File: config.mk
export PLATFORM = ihp-sg13g2
export DESIGN_NAME = hazard_detection_unit_flat
export DESIGN_NICKNAME = d
export VERILOG_FILES = /design/src/rtl/hazard_detection_unit_pkg.sv /design/src/rtl/hazard_detection_unit_if.sv /design/src/rtl/hdu_sat_counter.sv /design/src/rtl/hazard_detection_unit.sv /design/src/flat_wrapper.sv
export SDC_FILE = /design/constraint.sdc
export NUM_CORES = 1
export LEC_CHECK = 0
export CAP_MARGIN = 30
export CORE_MARGIN = 20
export CORE_UTILIZATION = 40
export DETAILED_ROUTE_END_ITERATION = 7
export DONT_BUFFER_PORTS = 1
export PLACE_DENSITY = 0.63
export SYNTH_ARGS = -nofsm -noshare
export SYNTH_HDL_FRONTEND = slang
export SYNTH_SLANG_ARGS = --single-unit
File: constraint.sdc
create_clock -name clk -period 1.55 [get_ports clk]
set_clock_uncertainty 0.1 [all_clocks]
set_input_delay 0.155 -clock clk [delete_from_list [all_inputs] [get_ports clk]]
set_output_delay 0.155 -clock clk [all_outputs]
set_load 0.1 [all_outputs]
File: src/rtl/hazard_detection_unit_pkg.sv
`default_nettype none
// ============================================================================
// Module      : hazard_detection_unit_pkg
// Description : Shared pipeline constants for the hazard detection unit:
//               register-address width and the hard-wired zero register.
// Revision    : 1.0 - initial release
// ============================================================================
package hazard_detection_unit_pkg;

    localparam int                  REG_ADDR_W = 5;
    localparam logic [REG_ADDR_W-1:0] REG_X0   = 5'd0;

endpackage : hazard_detection_unit_pkg
`default_nettype wire

File: src/rtl/hazard_detection_unit_if.sv
`default_nettype none
// ============================================================================
// Module      : hazard_detection_unit_if
// Description : Bundle of pipeline-register fields examined by the hazard
//               unit and the stall/flush controls it returns.
//               master : pipeline side (drives fields, receives controls)
//               slave  : hazard unit  (reads fields, drives controls)
//   IF_ID_RegisterRs1/Rs2 : source registers of the instruction in ID
//   ID_EX_RegisterRd      : destination register of the instruction in EX
//   ID_EX_MemRead         : EX instruction is a load
//   IF_ID_MemWrite        : ID instruction is a store
//   zero / beq            : branch compare result / ID instruction is BEQ
//   PCWrite, IF_ID_Write  : 1 = allow update, 0 = hold
//   ControlMuxSel         : 1 = bubble into ID/EX
//   IF_Flush              : 1 = squash the fetched instruction
// Revision    : 1.0 - initial release
// ============================================================================
interface hazard_detection_unit_if;
    import hazard_detection_unit_pkg::*;

    logic [REG_ADDR_W-1:0] IF_ID_RegisterRs1;
    logic [REG_ADDR_W-1:0] IF_ID_RegisterRs2;
    logic [REG_ADDR_W-1:0] ID_EX_RegisterRd;
    logic                  ID_EX_MemRead;
    logic                  IF_ID_MemWrite;
    logic                  zero;
    logic                  beq;
    logic                  PCWrite;
    logic                  IF_ID_Write;
    logic                  ControlMuxSel;
    logic                  IF_Flush;

    modport master (
        output IF_ID_RegisterRs1, IF_ID_RegisterRs2, ID_EX_RegisterRd,
               ID_EX_MemRead, IF_ID_MemWrite, zero, beq,
        input  PCWrite, IF_ID_Write, ControlMuxSel, IF_Flush
    );

    modport slave (
        input  IF_ID_RegisterRs1, IF_ID_RegisterRs2, ID_EX_RegisterRd,
               ID_EX_MemRead, IF_ID_MemWrite, zero, beq,
        output PCWrite, IF_ID_Write, ControlMuxSel, IF_Flush
    );

endinterface : hazard_detection_unit_if
`default_nettype wire

File: src/rtl/hdu_sat_counter.sv
`default_nettype none
// ============================================================================
// Module      : hdu_sat_counter
// Description : Event counter with asynchronous active-low clear. Counts one
//               per rising edge while enabled and sticks at all-ones.
//   clk     : count clock
//   rst_n   : asynchronous active-low clear
//   en_i    : count this cycle
//   count_o : current count
// Revision    : 1.0 - initial release
// ============================================================================
module hdu_sat_counter #(
    parameter int WIDTH = 16
) (
    input  wire logic             clk,
    input  wire logic             rst_n,
    input  wire logic             en_i,
    output logic [WIDTH-1:0]      count_o
);

    localparam logic [WIDTH-1:0] c_ONE = {{(WIDTH-1){1'b0}}, 1'b1};
    localparam logic [WIDTH-1:0] c_MAX = {WIDTH{1'b1}};

    logic [WIDTH-1:0] r_count_q;
    logic [WIDTH-1:0] w_count_d;

    // Hold at the maximum instead of wrapping so a long-running counter never
    // reports a misleadingly small value.
    always_comb begin
        w_count_d = r_count_q;
        if (en_i && (r_count_q != c_MAX)) begin
            w_count_d = r_count_q + c_ONE;
        end
    end

    always_ff @(posedge clk or negedge rst_n) begin
        if (!rst_n) begin
            r_count_q <= '0;
        end else begin
            r_count_q <= w_count_d;
        end
    end

    assign count_o = r_count_q;

endmodule : hdu_sat_counter
`default_nettype wire

File: src/rtl/hazard_detection_unit.sv
`default_nettype none
// ============================================================================
// Module      : hazard_detection_unit
// Description : Load-use stall and taken-BEQ flush control for the 5-stage
//               pipeline, plus saturating stall/flush event counters.
//   clk         : pipeline clock (counters only)
//   rst_n       : asynchronous active-low reset
//   hz          : pipeline fields in, stall/flush controls out
//   stall_count : cycles with a stall asserted (saturating)
//   flush_count : cycles with a flush asserted (saturating)
// Revision    : 1.0 - initial release
// ============================================================================
module hazard_detection_unit
    import hazard_detection_unit_pkg::*;
#(
    parameter int CNT_W = 16
) (
    input  wire logic              clk,
    input  wire logic              rst_n,
    hazard_detection_unit_if.slave hz,
    output logic [CNT_W-1:0]       stall_count,
    output logic [CNT_W-1:0]       flush_count
);

    logic w_rd_hit1;
    logic w_rd_hit2;
    logic w_load_use;
    logic w_take;
    logic w_stall;
    logic w_flush;

    // A store consumes rs2 only as write data, which is forwarded in MEM,
    // so an rs2 match on a store is not a hazard.
    assign w_rd_hit1  = (hz.ID_EX_RegisterRd == hz.IF_ID_RegisterRs1);
    assign w_rd_hit2  = (hz.ID_EX_RegisterRd == hz.IF_ID_RegisterRs2) && !hz.IF_ID_MemWrite;
    assign w_load_use = hz.ID_EX_MemRead && (hz.ID_EX_RegisterRd != REG_X0)
                        && (w_rd_hit1 || w_rd_hit2);
    assign w_take     = hz.beq && hz.zero;

    // Reset forces the passive state. A pending load-use suppresses the flush
    // because the branch operands are stale; the branch re-resolves next cycle.
    assign w_stall = rst_n && w_load_use;
    assign w_flush = rst_n && w_take && !w_load_use;

    assign hz.PCWrite       = !w_stall;
    assign hz.IF_ID_Write   = !w_stall;
    assign hz.ControlMuxSel = w_stall;
    assign hz.IF_Flush      = w_flush;

    hdu_sat_counter #(
        .WIDTH   (CNT_W)
    ) u_stall_cnt (
        .clk     (clk),
        .rst_n   (rst_n),
        .en_i    (w_stall),
        .count_o (stall_count)
    );

    hdu_sat_counter #(
        .WIDTH   (CNT_W)
    ) u_flush_cnt (
        .clk     (clk),
        .rst_n   (rst_n),
        .en_i    (w_flush),
        .count_o (flush_count)
    );

endmodule : hazard_detection_unit
`default_nettype wire

File: src/flat_wrapper.sv
// flat-port wrapper written by rule: the top's interface ports become plain ports
module hazard_detection_unit_flat import hazard_detection_unit_pkg::*;
#(
    parameter int CNT_W = 16
)
  (clk, rst_n, stall_count, flush_count, hz_IF_ID_RegisterRs1, hz_IF_ID_RegisterRs2, hz_ID_EX_RegisterRd, hz_ID_EX_MemRead, hz_IF_ID_MemWrite, hz_zero, hz_beq, hz_PCWrite, hz_IF_ID_Write, hz_ControlMuxSel, hz_IF_Flush);
  hazard_detection_unit_if hz_i ();
  input  wire logic clk;
  input  wire logic rst_n;
  output logic [CNT_W-1:0] stall_count;
  output logic [CNT_W-1:0] flush_count;
  input wire logic [$bits(hz_i.IF_ID_RegisterRs1)-1:0] hz_IF_ID_RegisterRs1;
  input wire logic [$bits(hz_i.IF_ID_RegisterRs2)-1:0] hz_IF_ID_RegisterRs2;
  input wire logic [$bits(hz_i.ID_EX_RegisterRd)-1:0] hz_ID_EX_RegisterRd;
  input wire logic [$bits(hz_i.ID_EX_MemRead)-1:0] hz_ID_EX_MemRead;
  input wire logic [$bits(hz_i.IF_ID_MemWrite)-1:0] hz_IF_ID_MemWrite;
  input wire logic [$bits(hz_i.zero)-1:0] hz_zero;
  input wire logic [$bits(hz_i.beq)-1:0] hz_beq;
  output wire logic [$bits(hz_i.PCWrite)-1:0] hz_PCWrite;
  output wire logic [$bits(hz_i.IF_ID_Write)-1:0] hz_IF_ID_Write;
  output wire logic [$bits(hz_i.ControlMuxSel)-1:0] hz_ControlMuxSel;
  output wire logic [$bits(hz_i.IF_Flush)-1:0] hz_IF_Flush;
  assign hz_i.IF_ID_RegisterRs1 = hz_IF_ID_RegisterRs1;
  assign hz_i.IF_ID_RegisterRs2 = hz_IF_ID_RegisterRs2;
  assign hz_i.ID_EX_RegisterRd = hz_ID_EX_RegisterRd;
  assign hz_i.ID_EX_MemRead = hz_ID_EX_MemRead;
  assign hz_i.IF_ID_MemWrite = hz_IF_ID_MemWrite;
  assign hz_i.zero = hz_zero;
  assign hz_i.beq = hz_beq;
  assign hz_PCWrite = hz_i.PCWrite;
  assign hz_IF_ID_Write = hz_i.IF_ID_Write;
  assign hz_ControlMuxSel = hz_i.ControlMuxSel;
  assign hz_IF_Flush = hz_i.IF_Flush;
  hazard_detection_unit #(.CNT_W(CNT_W)) u_core (.clk(clk), .rst_n(rst_n), .hz(hz_i), .stall_count(stall_count), .flush_count(flush_count));
endmodule
==> out/metrics.cfg, run 1 <==
[sta]
drv_slew = 0
fin_crit_sh = 0.9499
timing.final.ws_setup_ns = 0.07763
relSlewSlack = 0.8066
timing.fmax_mhz = 679.2
fin_crit_ns = 1.472
drv_fanout = 1
setup_viol_count_final = 0
hold_violations = 0
worst_pin_slew_ns = 0.4851

[place]
dpl.hpwl_mm = 5.066
place_ws_ns = 0.02524
gp_congestion = 0.5206
io_buffers = 0
dp_cells = 205
post_dp_cell_area_mm2 = 0.003400

[job]
drv_cap = 0

[setup_path]
critPathMaxStageDelay_ns = 0.28
startpoint_type = flip-flop
crit_end = u_core.u_stall_cnt.count_o[12]
crit_type = reg2reg
end_kind = flip-flop
r2r_slack_ns = 0.08
worstSetupStartpoint = u_core.u_stall_cnt.count_o[3]
critical_path.cell_chain = and4_1, and2_1, nand3_1, nor2_1, nand4_1, xnor2_1
r2r-start = u_core.u_stall_cnt.count_o[3]
r2r_cells = 6
cpMaxStageDelayCell = nor2_1
crit_arrival_ns = 1.46
reg2reg_to = u_core.u_stall_cnt.count_o[12]
critPathMaxFanout = 7
required_ns = 1.53

[synthesis]
synth_compound_area_frac = 0.02103
synth-xor-area-share = 0.1683
synth_mux_area_frac = 0.01753
syn_area_mm2 = 0.003104
synth_top_area_share = 0.5050
synth_comb_area_leader = simple AND/OR/NAND/NOR gates
synth_seq_cells = 32
synth_top_area_cell = dfrbpq_1
ys_warn_count = 1
syn_inst = 169
synth_nets = 190
yosysUniqueCellTypes = 27
synth-seq-area-share = 0.5050
yosys.area_share.simple = 0.2390
ys_top_cells_by_area = dfrbpq_1 (50%), xnor2_1 (8.9%), xor2_1 (7.9%), nand3_1 (5.0%), nand4_1 (3.9%)
syn_area_per_cell_um2 = 18.37

[layout]
area_growth_pct = 17.12
fill_cells = 428
final_util = 0.4978
layout.cell_area.non_filler_mm2 = 0.003636
drive_gt1_frac = 0.1584
n_antenna_cell = 0
fin_cells = 221
nNetsFinal = 240

[status]
outcome = finished with violations
violations = max-fanout violations

[detailed_routing]
wl_per_cell_um = 29.93
via_per_inst = 6.353
first_iter_violations = 84
drc = 0
dr_total_vias = 1404
drtAntennaViolNets = 0
drt_first_pass_iters = 4
drt_wl_total_mm = 6.614

[grt]
grt_max_degree = 51
grt_pass1_wl_mm = 9.612
grt_pass1_vias = 1395
grt_overflow = 0
antenna_found_initial = 0
grt_use_total = 0.05597

[cts]
cts_resized = 0
cts_buffers = 9
clock_path_buffers = 2
cts_tree = done
cts.reportedPaths.clkPinSlew_ns = 0.04
clock-sinks = 32
clockRootBuffer = buf_4
htree_levels = 3
insertion_delay_ns = 0.22

[pwr]
powerDensity_mw_per_mm2 = 591.9
power.total_mw = 2.152
power_switching_share = 0.2822
p_int_mw = 1.545
power_frac_comb = 0.216
peakVddDrop_mv = 10.25
p_clk_frac = 0.207
cellLeakagePower_nw = 246.6
p_sw_mw = 0.6073
seq_power_share = 0.577

[floorplan]
start_util = 0.4250
die_area_mm2 = 0.01641
tapCellCount = 0
core_region_area_mm2 = 0.007305
rows = 22
io_pins = 57
fp.dieH_um = 128.1
die_w_um = 128.1

[hold_path]
hold_path_class = in2reg

## power by group through the flow
stage	Clock, mW	Sequential (mW)	Combinational (mW)
floorplan	0	1.55	0.0815
global placement	0	1.25	0.443
detailed placement	0	1.26	0.448
CTS	0.457	1.24	0.448
global route	0.490	1.25	0.486
finish	0.445	1.24	0.465
## state kept, by name, indices dropped and copies added (netlist names)
name / count
u_core.u_flush_cnt.count_o: 16
u_core.u_stall_cnt.count_o: 16
## layout make-up
cell class              instances  area (um2)  share of cell area
flip-flops and latches         32        1595              0.4386
multi-input cells             120        1392              0.3827
repair buffers                 48       444.5              0.1223
inverters                       8       45.36             0.01248
clock buffers                  13       159.7             0.04391
## through the flow
step	hold slack, ns	setup TNS [ns]
finish	0.008522	0
global route	0.01126	-0.02047
CTS	-0.06137	0
detailed placement	0.1711	0
global placement	0.1743	0
floorplan	0.1520	-0.08143
## kinds of logic (layout without fill, tap and decap cells)
family	count (synthesis)	after routing
AOI/OAI and AO/OA	6	6
muxes	3	3
xor gates and xnor gates	36	36
DFF	32	32
buffers and inverters	17	69
and+or+nand+nor	75	75
## placed cells by master (no fill, tap or decap), types with 2 or more instances in the layout
cell and instances:
nor3_1 9, and4_1 3, xnor2_1 19, nor4_1 9
buf_8 2, mux2_1 3, buf_1 45, nand4_1 11
and2_1 5, o21ai_1 3, inv_1 7, dfrbpq_1 17
dfrbpq_2 15, and3_1 4, xor2_1 17, buf_4 11
nand3_1 17, nor2_1 4, nand2_1 6
## synthesized netlist by cell type
library cell,count
a21o_1,1
a21oi_2,1
a22oi_1,1
and2_1,5
and3_1,4
and4_1,3
buf_1,4
buf_2,2
buf_4,1
buf_8,2
dfrbpq_1,32
inv_1,8
mux2_1,3
nand2_1,7
nand2b_1,1
nand3_1,17
nand3b_1,1
nand4_1,11
nor2_1,5
nor3_1,9
nor3_2,1
nor4_1,9
o21ai_1,3
or2_1,1
or4_1,1
xnor2_1,19
xor2_1,17
## worst min-delay path by stage
stage	slack [ns]	cells after the start	startpoint	to
after floorplan	0.15	0	rst_n	u_core.u_flush_cnt.count_o[10]
final	0.009	3	rst_n	u_core.u_stall_cnt.count_o[6]
after detailed placement	0.17	0	rst_n	u_core.u_stall_cnt.count_o[2]
after CTS	-0.06	0	rst_n	u_core.u_stall_cnt.count_o[2]
after global routing	0.01	2	rst_n	u_core.u_stall_cnt.count_o[14]
after global placement	0.17	0	rst_n	u_core.u_stall_cnt.count_o[2]
## worst max-delay path, delay by kind of cell (launching register included)
kind | cells | cell delay (ns)
AND/OR/NAND/NOR | 5 | 0.92
flip-flops | 1 | 0.19
XOR/XNOR | 1 | 0.12
## metal layers
metal / wire [um] / track usage / up-vias
Metal1: - / - / 720
Metal2: 3810 / 0.1531 / 668
Metal3: 2706 / 0.07990 / 16
Metal4: 97 / 0 / 0
Metal5: 0 / 0 / -
## repair_timing
item / 4_1_cts / 5_1_grt
setup buffers: 0 / 1
endpoints found under the setup margin: 0 / 6
hold endpoints to repair: 40 / 36
(Power assumes the default switching activity.)
==> run 2: changes to the inputs <==
- ABC_AREA: unset -> 1
- PLACE_DENSITY: 0.63 -> 0.65
- clock period: 1.55 -> 1.2 ns (I/O delays scaled with it)
==> run 2 against run 1 <==
Against the previous run:
- the flow finishes with violations (negative setup slack)
- synthesized cell count grew 50%
- hold slack gained 0.067 ns
- die area grew 9.5%
- cell count grew 68%
- non-clock buffer count grew 62
- clock power grew 36%
- power grew 31%
==> out/metrics.cfg, run 2 <==
[setup_path]
critical_path.cell_chain = inv_2, nor3_2, nand4_1, nor3_2, nand4_1, nor2b_2, nand3_1, buf_2, buf_8, nand3_1, nand2_1
startpoint_type = flip-flop
crit_type = reg2reg
critPathMaxFanout = 5  ; -2
crit_arrival_ns = 1.61  ; +0.15 ns
end_kind = flip-flop
required_ns = 1.20  ; -0.33 ns
cpMaxStageDelayCell = dfrbpq_2
critPathMaxStageDelay_ns = 0.20  ; -0.08 ns

[cts]
insertion_delay_ns = 0.22  ; about the same
clockRootBuffer = buf_4
clock-sinks = 32  ; unchanged
cts_tree = done
cts_buffers = 9  ; unchanged
cts.reportedPaths.clkPinSlew_ns = 0.04  ; about the same
clock_path_buffers = 2  ; unchanged
htree_levels = 3  ; unchanged

[detailed_routing]
via_per_inst = 5.280  ; -17%
maxUsedRoutingLayer = Metal4
drt_wl_total_mm = 8.134  ; +23%
metal2_length_mm = 4.442  ; +17%
drc = 0  ; unchanged
drtAntennaViolNets = 0  ; unchanged
metal3_length_mm = 3.614  ; +34%
dr_total_vias = 1959  ; +40%
first_iter_violations = 123  ; +46%
route.metal4.wl_um = 76  ; -22%
drt_first_pass_iters = 4  ; unchanged
wl_per_cell_um = 21.92  ; -27%

[sta]
setup_viol_count_final = 32  ; +32
fin_crit_sh = 1.345  ; +0.3950
finalSetupTns_ns = -11.68  ; -11.68 ns
timing.final.ws_setup_ns = -0.4139  ; -0.4915 ns
hold_violations = 0  ; unchanged
drv_slew = 0  ; unchanged
fin_crit_ns = 1.614  ; +0.1415 ns
drv_fanout = 0  ; -1
timing.fmax_mhz = 619.6  ; -8.8%
relSlewSlack = 0.7988  ; -0.007738
worst_pin_slew_ns = 0.5045  ; +0.01940 ns
whs_ns = 0.07535  ; +0.06683 ns
grt_setup_unrepaired = true

[floorplan]
fp.dieH_um = 134.1  ; +4.6%
rows = 24  ; +9.1%
tapCellCount = 0  ; unchanged
io_pins = 57  ; unchanged
die_w_um = 134.1  ; +4.6%
die_area_mm2 = 0.01797  ; +9.5%
core_region_area_mm2 = 0.008491  ; +16%
start_util = 0.4167  ; -0.008321

[layout]
area_growth_pct = 38.92
drive_gt1_frac = 0.2480  ; +0.08961
nNetsFinal = 388  ; +62%
multiInputGateArea_mm2 = 0.001833  ; +32%
final_cell_mix = buf_1 (86), nand2_1 (49), nand3_1 (38), nand2_2 (26), dfrbpq_1 (24)
fill_cells = 462  ; +7.9%
final_common_cell = buf_1
final_util = 0.5788  ; +0.08108
n_antenna_cell = 0  ; unchanged
register_area_mm2 = 0.001582  ; -0.80%

[synthesis]
yosysMostFrequentCell = nand2_1
synth_commonest_cells = nand2_1 (63), nand3_1 (38), dfrbpq_1 (32)
syn_inst = 253  ; +50%
synth_top_area_cell = dfrbpq_1
synthFlopType = dfrbpq_1
synth_seq_cells = 32  ; unchanged
syn_area_mm2 = 0.003538  ; +14%
ys_warn_count = 1  ; unchanged
ys_top_cells_by_area = dfrbpq_1 (44%), nand2_1 (13%), nand3_1 (9.7%), xnor2_1 (4.9%), inv_1 (4.2%)
yosysUniqueCellTypes = 24  ; -11%
synth_nets = 274  ; +44%
synth-seq-area-share = 0.4431  ; -0.06190
synth_top_area_share = 0.4431  ; -0.06190
syn_area_per_cell_um2 = 13.98  ; -24%

[place]
io_buffers = 0  ; unchanged
dpl.hpwl_mm = 5.744  ; +13%
gp_congestion = 0.5761  ; +11%

[job]
drv_cap = 0  ; unchanged

[pwr]
powerDensity_mw_per_mm2 = 572.3  ; -3.3%
peakVddDrop_mv = 5.278  ; -48%
cellLeakagePower_nw = 254.1  ; +3.0%
power.total_mw = 2.813  ; +31%

[grt]
grt_max_degree = 33  ; -35%
antenna_found_initial = 0  ; unchanged
grt_use_total = 0.06151  ; +0.005542
grt_overflow = 0  ; unchanged
grt_pass1_vias = 1958  ; +40%
grt_pass1_wl_mm = 12.18  ; +27%

[status]
violations = negative setup slack
outcome = finished with violations

[hold_path]
hold_path_class = in2reg

[run 2: changes by cell type in the layout (fill, tap and decap cells not counted), sizes merged, moves of 4 or more]
| cell | previous run | this run |
|---|---|---|
| nor2 | 5 | 12 |
| nand4 | 11 | 5 |
| nand2 | 7 | 75 |
| xnor2 | 19 | 12 |
| xor2 | 17 | 8 |
| inv | 8 | 27 |
| and3 | 4 | 0 |
| nor2b | 0 | 16 |
| nand3 | 17 | 38 |
| nor4 | 9 | 2 |
| buf | 60 | 124 |
| and2 | 5 | 1 |
[run 2: where the power goes]
| group | switching, mW | internal [mW] |
|---|---|---|
| Clock | 0.276 | 0.330 |
| Sequential | 0.0315 | 1.55 |
| Combinational | 0.470 | 0.160 |
[run 2: logic make-up (layout without fill, tap and decap cells)]
group / after synthesis / in the layout / share of synthesized area
compound gates: 9 / 9 / 0.02462
simple gates: 158 / 158 / 0.3856
flops: 32 / 32 / 0.4431
xor+xnor: 20 / 20 / 0.08205
buf+inv: 34 / 152 / 0.06462
[run 2: layout make-up]
| type | instances | area share |
|---|---|---|
| Sequential cell | 32 | 0.3219 |
| Multi-Input combinational cell | 187 | 0.3728 |
| Clock buffer | 15 | 0.03544 |
| Timing Repair Buffer | 110 | 0.2351 |
| Inverter | 27 | 0.03470 |
[run 2: path summary, 6_finish.rpt]
check	slack, ns	cells after the start	startpoint	end
worst max-delay path	-0.41	11	u_core.u_flush_cnt.count_o[2]	u_core.u_flush_cnt.count_o[3]
worst min-delay path	0.08	5	rst_n	u_core.u_flush_cnt.count_o[12]
worst max register to register	-0.41	11	u_core.u_flush_cnt.count_o[2]	u_core.u_flush_cnt.count_o[3]
worst min register to register	0.21	2	u_core.u_flush_cnt.count_o[15]	u_core.u_flush_cnt.count_o[15]
max in group asynchronous	0.23	3	rst_n	u_core.u_flush_cnt.count_o[3]
min in group asynchronous	0.47	2	rst_n	u_core.u_stall_cnt.count_o[2]
[run 2: what timing repair did]
| item | CTS | global route |
|---|---|---|
| setup endpoints to repair | 36 | 36 |
| pin swaps | 13 | 12 |
| hold buffers | 1 | 0 |
| hold endpoints to repair | 32 | 0 |
| resized for setup | 24 | 20 |
| setup buffers | 23 | 11 |
[run 2: per-layer routing]
layer   vias up  track usage
Metal5        -            0
Metal2      869       0.1510
Metal3       24       0.1011
Metal1     1066            -
Metal4        0            0
[run 2: critical path: cells and delay by family (launching register included)]
kind | cells | cell delay [ns]
simple gates | 8 | 0.93
flops | 1 | 0.20
buf+inv | 3 | 0.25
[run 2: stage by stage]
step                      instance area, um2  cells  setup WS (ns)
after floorplan                         3587    253        -0.7321
after global placement                  4269    330        -0.4029
after detailed placement                4269    330        -0.4002
after CTS                               4694    359        -0.3930
after global routing                    4915    371        -0.5586
final                                   4915    371        -0.4139
==> run 3: changes to the inputs <==
- CELL_PAD_IN_SITES_DETAIL_PLACEMENT: unset -> 1
- CELL_PAD_IN_SITES_GLOBAL_PLACEMENT: unset -> 2
- CORE_UTILIZATION: 40 -> 34
- PLACE_DENSITY: 0.65 -> 0.83
==> run 3 against run 2 <==
Against the previous run:
- the run still ends with negative setup slack unresolved
- die area increased by 12%
- highest routed layer unchanged
- utilization decreased by 6.7 points
- count of clock-buffer cells in the layout increased by 1
- largest power group unchanged
- global-route usage about the same
- cell area increased by 4.1%
- via count increased by 5.3%
- combinational power increased by 1%
- clock power increased by 4.0%
- critical endpoint is now u_core.u_flush_cnt.count_o[2]
- cell count increased by 3.0%
- sequential power about the same
- largest cell class unchanged
==> out/metrics.cfg, run 3 (synthesized netlist as in run 2, its figures left out) <==
[status]
outcome = finished with violations
violations = negative setup slack

[layout]
fill_cells = 730  ; +58%
fin_cells = 382  ; +3.0%
final_common_cell = buf_1
nNetsFinal = 398  ; +2.6%
drive_gt1_frac = 0.2827  ; +0.03474
multiInputGateArea_mm2 = 0.001891  ; +3.2%
n_antenna_cell = 0  ; unchanged
area_growth_pct = 44.56
register_area_mm2 = 0.001582  ; unchanged
final_cell_mix = buf_1 (94), nand2_2 (39), nand3_1 (38), nand2_1 (36), dfrbpq_1 (24)

[detailed_routing]
wl_per_cell_um = 24.56  ; +12%
drt_first_pass_iters = 4  ; unchanged
drc = 0  ; unchanged
metal3_length_mm = 3.898  ; +7.9%
first_iter_violations = 128  ; +4.1%
drt_wl_total_mm = 9.382  ; +15%
metal2_length_mm = 5.269  ; +19%
route.metal4.wl_um = 215  ; +180%
dr_total_vias = 2063  ; +5.3%
via_per_inst = 5.401  ; +2.3%
drtAntennaViolNets = 0  ; unchanged

[sta]
hold_violations = 0  ; unchanged
setup_viol_count_final = 32  ; unchanged
timing.fmax_mhz = 581.5  ; -6.2%
worst_pin_slew_ns = 0.5173  ; +0.01283 ns
relSlewSlack = 0.7937  ; -0.005117
timing.final.ws_setup_ns = -0.5197  ; -0.1058 ns
drv_fanout = 0  ; unchanged
drv_slew = 0  ; unchanged
fin_crit_ns = 1.720  ; +0.1058 ns
grt_setup_unrepaired = true
fin_crit_sh = 1.433  ; +0.08814

[pwr]
power_switching_share = 0.2802  ; +0.004046
peakVddDrop_mv = 4.231  ; -20%
p_sw_mw = 0.7975  ; +2.7%
power_frac_comb = 0.224  ; about the same
seq_power_share = 0.554  ; -0.007
p_clk_frac = 0.221  ; +0.006
p_int_mw = 2.048  ; +0.61%
cellLeakagePower_nw = 294.7  ; +16%
powerDensity_mw_per_mm2 = 556.4  ; -2.8%

[grt]
grt_pass1_vias = 2071  ; +5.8%
grt_max_degree = 33  ; unchanged
grt_use_total = 0.06124  ; -0.0002752
grt_overflow = 0  ; unchanged
grt_pass1_wl_mm = 13.52  ; +11%
antenna_found_initial = 0  ; unchanged

[place]
gp_congestion = 0.5622  ; -2.4%
io_buffers = 0  ; unchanged
place_ws_ns = -0.4006  ; -0.0004250 ns
dpl.hpwl_mm = 6.408  ; +12%
dp_cells = 327  ; -0.91%

[cts]
clock-sinks = 32  ; unchanged
clockRootBuffer = buf_4
htree_levels = 3  ; unchanged
cts_buffers = 9  ; unchanged
clock_path_buffers = 2  ; unchanged
insertion_delay_ns = 0.23  ; about the same
cts_tree = done
cts.reportedPaths.clkPinSlew_ns = 0.04  ; about the same

[job]
drv_cap = 0  ; unchanged

[floorplan]
io_pins = 57  ; unchanged
core_region_area_mm2 = 0.01000  ; +18%
die_area_mm2 = 0.02017  ; +12%
die_w_um = 142.0  ; +5.9%
rows = 26  ; +8.3%
tapCellCount = 0  ; unchanged
fp.dieH_um = 142.0  ; +5.9%
start_util = 0.3538  ; -0.06289

[setup_path]
end_kind = flip-flop
crit_arrival_ns = 1.72  ; +0.11 ns
critPathMaxFanout = 6  ; +1
crit_type = reg2reg
required_ns = 1.20  ; about the same
startpoint_type = flip-flop

[hold_path]
hold_path_class = in2reg

run 3: cell types whose count changed in the layout (fill, tap and decap cells not counted), moves of 3 or more:
cell	previous run	this run
nand2_2	26	39
inv_2	6	3
buf_8	10	16
buf_2	14	11
buf_1	86	94
nand2_1	49	36
run 3: path summary, 6_finish.rpt:
kind / start / to / slack, ns / depth (start not counted)
worst min register to register: u_core.u_stall_cnt.count_o[11] / u_core.u_stall_cnt.count_o[11] / 0.21 / 2
worst max-delay path: u_core.u_flush_cnt.count_o[2] / u_core.u_flush_cnt.count_o[2] / -0.52 / 12
min in group asynchronous: rst_n / u_core.u_stall_cnt.count_o[3] / 0.42 / 2
worst min-delay path: rst_n / u_core.u_flush_cnt.count_o[12] / 0.10 / 5
max in group asynchronous: rst_n / u_core.u_stall_cnt.count_o[7] / 0.12 / 3
worst max register to register: u_core.u_flush_cnt.count_o[2] / u_core.u_flush_cnt.count_o[2] / -0.52 / 12
run 3: final cells by class:
type	count	share of cell area
Multi-Input combinational cell	187	0.3696
Sequential cell	32	0.3093
Timing Repair Buffer	120	0.2522
Clock buffer	16	0.03547
Inverter	27	0.03335
run 3: timing repair:
action                                  4_1_cts  5_1_grt
setup buffers                                26       15
hold endpoints to repair                     32        0
endpoints found under the setup margin       36       36
gates resized for setup                      24       34
pin swaps                                    12       20
hold buffers                                  1        0
run 3: critical path, stage by stage (launching register included):
cell and delay, ns:
dfrbpq_2 0.20, inv_1 0.05, nor3_2 0.10, nand4_1 0.16
nor3_2 0.12, nand4_1 0.21, nor2b_2 0.13, nand3_1 0.13
buf_2 0.11, buf_8 0.09, buf_8 0.08, nand3_1 0.04
nand2_1 0.08
run 3: per-layer routing:
| layer | share of wire | global-route usage |
|---|---|---|
| Metal3 | 0.42 | 0.09175 |
| Metal4 | 0.023 | 0.0009396 |
| Metal5 | 0 | 0 |
| Metal2 | 0.56 | 0.1609 |
run 3: metrics by stage:
step | area [um2] | power, mW | setup TNS, ns | hold slack, ns | util
2_1_floorplan | 3587 | 2.048 | -20.43 | 0.1170 | -
3_5_place_dp | 4307 | 2.173 | -10.86 | 0.1305 | 0.4307
6_report | 5115 | 2.846 | -13.50 | 0.1048 | 0.5114
4_1_cts | 4823 | 2.824 | -15.70 | 0.03157 | 0.4822
3_3_place_gp | 4307 | 2.160 | -8.536 | 0.1322 | 0.4307
5_1_grt | 5115 | 2.945 | -17.96 | 0.1256 | 0.5114
run 3: power groups by stage:
stage / Combinational, mW / Sequential [mW] / Clock, mW
after floorplan: 0.156 / 1.89 / 0
after global placement: 0.572 / 1.59 / 0
after detailed placement: 0.583 / 1.59 / 0
after CTS: 0.610 / 1.57 / 0.640
after global routing: 0.679 / 1.58 / 0.684
final: 0.638 / 1.58 / 0.630
